$ cat src/rtl/cpu_pkg.sv
// Shared CPU-side constants: loader state encoding, frame sync byte and the
// instruction-RAM address width also used by the fetch path.
package cpu_pkg;

  localparam int unsigned ImemAddrW = 9;
  localparam logic [7:0]  SyncByte  = 8'hA5;

  localparam logic [2:0] StIdle = 3'd0;
  localparam logic [2:0] StLen0 = 3'd1;
  localparam logic [2:0] StLen1 = 3'd2;
  localparam logic [2:0] StData = 3'd3;
  localparam logic [2:0] StCsum = 3'd4;
  localparam logic [2:0] StDone = 3'd5;
  localparam logic [2:0] StErr  = 3'd6;

endpackage

$ cat src/rtl/timeout_counter.sv
// Idle-cycle counter: clear has priority, counts while enabled, and saturates
// with tc held high once LIMIT cycles have elapsed.
module timeout_counter #(
  parameter int unsigned LIMIT = 1000000
) (
  input  logic clock,
  input  logic reset,
  input  logic clear,
  input  logic enable,
  output logic tc
);

  localparam int unsigned CW = $clog2(LIMIT + 1);

  logic [CW-1:0] cnt_q, cnt_d;

  assign tc = (cnt_q == CW'(LIMIT));

  always_comb begin
    cnt_d = cnt_q;
    if (clear) begin
      cnt_d = '0;
    end else if (enable && !tc) begin
      cnt_d = cnt_q + CW'(1);
    end
  end

  always_ff @(posedge clock or negedge reset) begin
    if (!reset) begin
      cnt_q <= '0;
    end else begin
      cnt_q <= cnt_d;
    end
  end

endmodule

$ cat src/rtl/inst_loader.sv
// UART-fed program loader: parses SYNC/LEN/DATA/CSUM frames, writes little-endian
// words to instruction RAM and releases cpu_hold once a verified image is in.
module inst_loader
  import cpu_pkg::*;
#(
  parameter int unsigned ADDR_W  = ImemAddrW,
  parameter logic [7:0]  SYNC    = SyncByte,
  parameter int unsigned TIMEOUT = 1000000
) (
  input  logic              clock,
  input  logic              reset,
  input  logic [7:0]        rx_data,
  input  logic              rx_valid,
  output logic              rx_ready,
  output logic              imem_we,
  output logic [ADDR_W-1:0] imem_addr,
  output logic [31:0]       imem_wdata,
  output logic              cpu_hold,
  output logic              load_done,
  output logic              load_err
);

  localparam logic [16:0] Depth = 17'(2 ** ADDR_W);

  logic [2:0]        state_q, state_d;
  logic [7:0]        len_lo_q, len_lo_d;
  logic [15:0]       rem_q, rem_d;
  logic [ADDR_W-1:0] waddr_q, waddr_d;
  logic [1:0]        bidx_q, bidx_d;
  logic [23:0]       wbuf_q, wbuf_d;
  logic [7:0]        csum_q, csum_d;
  logic              rdy_q, we_q, we_d, hold_q, hold_d, done_q, done_d, err_q, err_d;
  logic [ADDR_W-1:0] addr_q, addr_d;
  logic [31:0]       wdata_q, wdata_d;

  logic        accept, in_frame, tmo_tc;
  logic [15:0] len_full;

  assign accept   = rx_valid && rdy_q;
  assign in_frame = (state_q == StLen0) || (state_q == StLen1) ||
                    (state_q == StData) || (state_q == StCsum);
  assign len_full = {rx_data, len_lo_q};

  timeout_counter #(
    .LIMIT(TIMEOUT)
  ) u_timeout (
    .clock (clock),
    .reset (reset),
    .clear (accept || !in_frame),
    .enable(in_frame),
    .tc    (tmo_tc)
  );

  always_comb begin
    state_d  = state_q;
    len_lo_d = len_lo_q;
    rem_d    = rem_q;
    waddr_d  = waddr_q;
    bidx_d   = bidx_q;
    wbuf_d   = wbuf_q;
    csum_d   = csum_q;
    addr_d   = addr_q;
    wdata_d  = wdata_q;
    we_d     = 1'b0;
    err_d    = err_q;

    case (state_q)
      StIdle, StErr: begin
        if (accept && rx_data == SYNC) begin
          state_d = StLen0;
          err_d   = 1'b0;
          bidx_d  = 2'd0;
        end
      end
      StLen0: begin
        if (accept) begin
          len_lo_d = rx_data;
          csum_d   = rx_data;
          state_d  = StLen1;
        end
      end
      StLen1: begin
        if (accept) begin
          csum_d  = csum_q ^ rx_data;
          rem_d   = len_full;
          waddr_d = '0;
          bidx_d  = 2'd0;
          if (len_full == 16'd0) begin
            state_d = StCsum;
          end else if ({1'b0, len_full} > Depth) begin
            state_d = StErr;
          end else begin
            state_d = StData;
          end
        end
      end
      StData: begin
        if (accept) begin
          csum_d = csum_q ^ rx_data;
          bidx_d = bidx_q + 2'd1;
          case (bidx_q)
            2'd0: wbuf_d[7:0]   = rx_data;
            2'd1: wbuf_d[15:8]  = rx_data;
            2'd2: wbuf_d[23:16] = rx_data;
            default: begin
              we_d    = 1'b1;
              addr_d  = waddr_q;
              wdata_d = {rx_data, wbuf_q};
              waddr_d = waddr_q + ADDR_W'(1);
              rem_d   = rem_q - 16'd1;
              if (rem_q == 16'd1) begin
                state_d = StCsum;
              end
            end
          endcase
        end
      end
      StCsum: begin
        if (accept) begin
          state_d = (rx_data == csum_q) ? StDone : StErr;
        end
      end
      StDone: ;
      default: state_d = StIdle;
    endcase

    // A byte landing in the terminal-count cycle still counts as on time.
    if (in_frame && tmo_tc && !accept) begin
      state_d = StErr;
    end

    if (state_d == StErr) begin
      err_d = 1'b1;
    end
    done_d = (state_d == StDone);
    hold_d = (state_d != StDone);
  end

  always_ff @(posedge clock or negedge reset) begin
    if (!reset) begin
      state_q  <= StIdle;
      len_lo_q <= '0;
      rem_q    <= '0;
      waddr_q  <= '0;
      bidx_q   <= '0;
      wbuf_q   <= '0;
      csum_q   <= '0;
      rdy_q    <= 1'b1;
      we_q     <= 1'b0;
      addr_q   <= '0;
      wdata_q  <= '0;
      hold_q   <= 1'b1;
      done_q   <= 1'b0;
      err_q    <= 1'b0;
    end else begin
      state_q  <= state_d;
      len_lo_q <= len_lo_d;
      rem_q    <= rem_d;
      waddr_q  <= waddr_d;
      bidx_q   <= bidx_d;
      wbuf_q   <= wbuf_d;
      csum_q   <= csum_d;
      rdy_q    <= 1'b1;
      we_q     <= we_d;
      addr_q   <= addr_d;
      wdata_q  <= wdata_d;
      hold_q   <= hold_d;
      done_q   <= done_d;
      err_q    <= err_d;
    end
  end

  assign rx_ready   = rdy_q;
  assign imem_we    = we_q;
  assign imem_addr  = addr_q;
  assign imem_wdata = wdata_q;
  assign cpu_hold   = hold_q;
  assign load_done  = done_q;
  assign load_err   = err_q;

endmodule

$ cat config.mk
export PLATFORM = asap7
export DESIGN_NAME = inst_loader
export DESIGN_NICKNAME = d
export VERILOG_FILES = /design/src/rtl/cpu_pkg.sv /design/src/rtl/timeout_counter.sv /design/src/rtl/inst_loader.sv
export SDC_FILE = /design/constraint.sdc
export NUM_CORES = 1
export LEC_CHECK = 0
export BUFFER_PORTS_ARGS = -buffer_cell BUFx2_ASAP7_75t_R
export CAP_MARGIN = 20
export CORE_ASPECT_RATIO = 0.5
export CORE_MARGIN = 1
export CORE_UTILIZATION = 50
export CORNER = BC
export DETAILED_ROUTE_END_ITERATION = 10
export HOLD_SLACK_MARGIN = 3.0
export PLACE_DENSITY = 0.7
export SYNTH_ARGS = -nofsm -noshare
export SYNTH_HDL_FRONTEND = slang
export SYNTH_HIERARCHICAL = 1
export SYNTH_MINIMUM_KEEP_SIZE = 0
export SYNTH_SLANG_ARGS = --single-unit
$ cat constraint.sdc
# times in ps, capacitances in fF
create_clock -name clock -period 270 [get_ports clock]
set_input_delay 13.5 -clock clock [delete_from_list [all_inputs] [get_ports clock]]
set_output_delay 13.5 -clock clock [all_outputs]
set_load 0.5 [all_outputs]
==> results.toml <==
[outcome]
status = "finished, final reports clean"

[floorplan]
floorplan.die.height_um = 12.1
start_util = 0.519
core_um2 = 195
design.die.area_um2 = 266
number_of_cell_rows = 36
num_io_pins = 57
die_x_um = 22.1

[grt]
grt_pass1_vias = 6249
grt_use_total = 0.0960
grt_first_pass_wirelength_mm = 3.25
pin_count_of_the_biggest_net_entering_global_routing = 64
grt_remaining_overflow = 0

[pwr]
switching_power_uw = 757
pwr-share-seq = 0.360
leak_pwr_nw = 63.0
p_int_mw = 1.54
combinationalPowerShare = 0.288
power_switching_share = 0.329
power_frac_clock = 0.352
power.density_cell_area_nw_per_um2 = 19400
vdd.ir_drop.worst_mv = 8.55

[setup_path]
timing.reg2reg.worst_path_depth = 7
setup_crit_path_kind = "register to register"
critPathCaptureType = "register"
crit_cells = 7
worst-endpoint-arrival_ps = 300
worstSetupStartpointType = "register"
critical_path.cell_chain = "AND2x2, XNOR2x2, INVx1, INVx1, OR4x1, XOR2x2, AND2x2"
peak_fanout_along_the_critical_path = 13
timing.critical_path.slowest_cell_delay_ps = 50
critPathTopFamily = "simple AND/OR/NAND/NOR gates"
rrSetupSlack_ps = 19
critical_path.reg2reg.endpoint = "u_timeout/cnt_q[12]$_DFFE_PN0P_"
worst_path_max_delay_cell = "DFFASRHQNx1"
critical_path.reg2reg.startpoint = "state_q[0]$_DFF_PN0_"
required_ps = 319
cp_num_buf_inv = 2

[timing]
maxClockFrequency_mhz = 3980
final.min_clock_period_ps = 251
hold_viol = 0
fin_crit_sh = 0.931
setup-tns-final_ps = 0
setup_ws_post_layout_ps = 18.6
finalClockSkew_ps = 4.42
tightestPinTransition_ps = 135
setup_viol_count_final = 0
max_slew_margin = 0.579
final-max-slew-violation-count = 0
grt_setup_unrepaired = "no"

[drt]
wl_mm = 2.06
detail_route.wirelength.m2_um = 779
vias_per_cell = 7.23
pre_repair_dr_iteration_count = 3
wire_per_inst_um = 2.11
route.m3.wl_mm = 1.00
remaining_drc_errors = 0
drc_violation_total_after_the_first_tritonroute_iteration = 198
dr.max_layer_used = "M5"
detailroute.via_count = 7045
final_antenna_net_count = 0
m4_wirelength_um = 229

[synth]
syn_area_um2 = 101
syn-instance-count = 678
yosys_most_used_dff = "DFFASRHQNx1"
synth.yosys.warnings = 33
netlist.top_cell.by_area = "DFFASRHQNx1"
yosys-top-cells-area = "DFFASRHQNx1 (51%), NAND2x1 (6.9%), OA21x2 (6.6%)"
synth-async-reset-ratio = 1.00
synth_sequential_area_ratio = 0.506
netlist-cell-type-count = 43
synth.avg_cell_area_um2 = 0.149
ys_ff_latch = 135
post-synth-top-area-fraction = 0.506

[place]
dpl_ws_ps = 22.3
port_buffers = 55
gp_congestion = 0.553
hpwl_mm = 1.32

[flow_run]
cap_viol_max_count = 0

[cts]
htree_levels = 4
cts_made_buffers = 17
tritoncts = "built"
post_cts.repair.setup_buffers = 0
clock_tree.root_cell = "BUFx4"
clock_tree.buffer_depth = 2
numClockSinks = 135
clk_pin_slew_ps = 12
clock_latency_ps = 63

[cells_and_area]
drive_gt1_frac = 0.308
area_growth_syn_to_fin_pct = 17.4
n_antenna_cell = 0
fillers = 1040
fin_nets = 902

[hold_path]
worstHoldPathType = "primary input to async pin"
==> cell usage in the layout (no fill, tap or decap), types with 3 or more instances in the layout <==
master | netlist | layout
AND3x1 | 42 | 42
AO221x1 | 4 | 4
INVx5 | 0 | 3
TIEHIx1 | 2 | 136
OR5x1 | 9 | 9
AND2x2 | 24 | 24
OAI21x1 | 19 | 19
OR2x2 | 14 | 14
INVx4 | 0 | 3
AND5x1 | 5 | 5
BUFx12 | 0 | 4
OR3x1 | 19 | 19
NOR2x1 | 13 | 13
NAND2x1 | 80 | 80
OA21x2 | 65 | 65
AO32x1 | 5 | 5
NOR3x1 | 5 | 5
XOR2x2 | 6 | 6
DFFASRHQNx1 | 135 | 135
BUFx3 | 4 | 18
OA211x2 | 5 | 5
BUFx10 | 0 | 16
AOI21x1 | 8 | 8
INVx1 | 81 | 81
XNOR2x2 | 16 | 16
BUFx2 | 33 | 84
AND4x1 | 10 | 10
AO21x1 | 37 | 37
OR4x1 | 11 | 11
==> layer usage <==
layer / GRT usage / up-vias
M3: 0.185 / 460
M6: 0 / 0
M1: - / 2554
M4: 0.0279 / 69
M2: 0.239 / 3962
M7: 0 / -
M5: 0.0202 / 0
==> flip-flops by register name, indices dropped and copies added (netlist names) <==
name / count
imem_we: 1
waddr_q: 9
load_done: 1
cpu_hold: 1
bidx_q: 2
u_timeout/cnt_q: 20
state_q: 3
wbuf_q: 24
rem_q: 16
csum_q: 8
load_err: 1
imem_wdata: 32
len_lo_q: 8
imem_addr: 9
==> logic make-up after synthesis <==
family / share of synthesized area
AND/OR/NAND/NOR: 0.223
buffers and inverters: 0.0701
AO/OA/AOI/OAI: 0.165
XOR/XNOR: 0.0349
other: 0.000866
flip-flops: 0.506
==> cells in the mapped netlist (2+ instances only) <==
cell         instances
AND2x2              24
AND3x1              42
AND4x1              10
AND5x1               5
AO21x1              37
AO221x1              4
AO32x1               5
AOI211x1             2
AOI21x1              8
BUFx2               33
BUFx3                4
BUFx4f               2
BUFx6f               3
DFFASRHQNx1        135
INVx1               81
INVx2                2
NAND2x1             80
NAND2x2              2
NOR2x1              13
NOR3x1               5
OA211x2              5
OA21x2              65
OAI21x1             19
OAI22x1              2
OR2x2               14
OR3x1               19
OR4x1               11
OR4x2                2
OR5x1                9
TIEHIx1              2
XNOR2x2             16
XOR2x2               6
==> what timing repair did <==
item,CTS,global route
endpoints found under the hold margin,95,0
hold buffers,29,0
resized for setup,0,0
setup endpoints to repair,0,0
==> per-stage QoR <==
stage	cell area [µm²]	std cells	hold WS [ps]	power, mW	utilization
floorplan	107	812	-12.3	1.40	-
finish	119	975	2.96	2.30	0.609
global placement	111	915	29.3	1.48	0.571
detailed placement	111	915	29.7	1.49	0.571
CTS	119	975	6.61	2.30	0.609
global route	119	975	3.99	2.37	0.609
==> final cells by class <==
type                    count  area, µm²  share of cell area
flip-flops and latches    135       51.2               0.431
multi-input cells         416       42.7               0.360
repair buffers            102       7.77              0.0655
tie cells                 136       5.95              0.0501
clock buffers              23       4.55              0.0383
inverters                  83       3.66              0.0309
well taps                  72       2.10              0.0177
clock inverters             8      0.714             0.00602
==> worst max path at each step <==
stage | startpoint | to | slack [ps]
4_1_cts | state_q[0]$_DFF_PN0_ | u_timeout/cnt_q[12]$_DFFE_PN0P_ | 19
6_report | state_q[0]$_DFF_PN0_ | u_timeout/cnt_q[12]$_DFFE_PN0P_ | 19
3_5_place_dp | state_q[0]$_DFF_PN0_ | u_timeout/cnt_q[12]$_DFFE_PN0P_ | 22
2_1_floorplan | bidx_q[0]$_DFFE_PN0P_ | waddr_q[8]$_DFFE_PN0P_ | 28
3_3_place_gp | state_q[0]$_DFF_PN0_ | u_timeout/cnt_q[12]$_DFFE_PN0P_ | 26
5_1_grt | state_q[0]$_DFF_PN0_ | u_timeout/cnt_q[12]$_DFFE_PN0P_ | 13
==> power groups by stage <==
stage               clock network [mW]  registers, mW  logic (mW)
floorplan                            0          0.822       0.578
global placement                     0          0.838       0.640
detailed placement                   0          0.838       0.649
CTS                              0.813          0.827       0.661
global route                     0.840          0.835       0.691
finish                           0.810          0.828       0.662
==> worst register-to-register path, stage by stage, from the launching register on <==
cell and delay (ps):
DFFASRHQNx1 50, AND2x2 23, XNOR2x2 28, INVx1 11
INVx1 32, OR4x1 49, XOR2x2 31, AND2x2 15
Power figures use the tool's default switching activity.
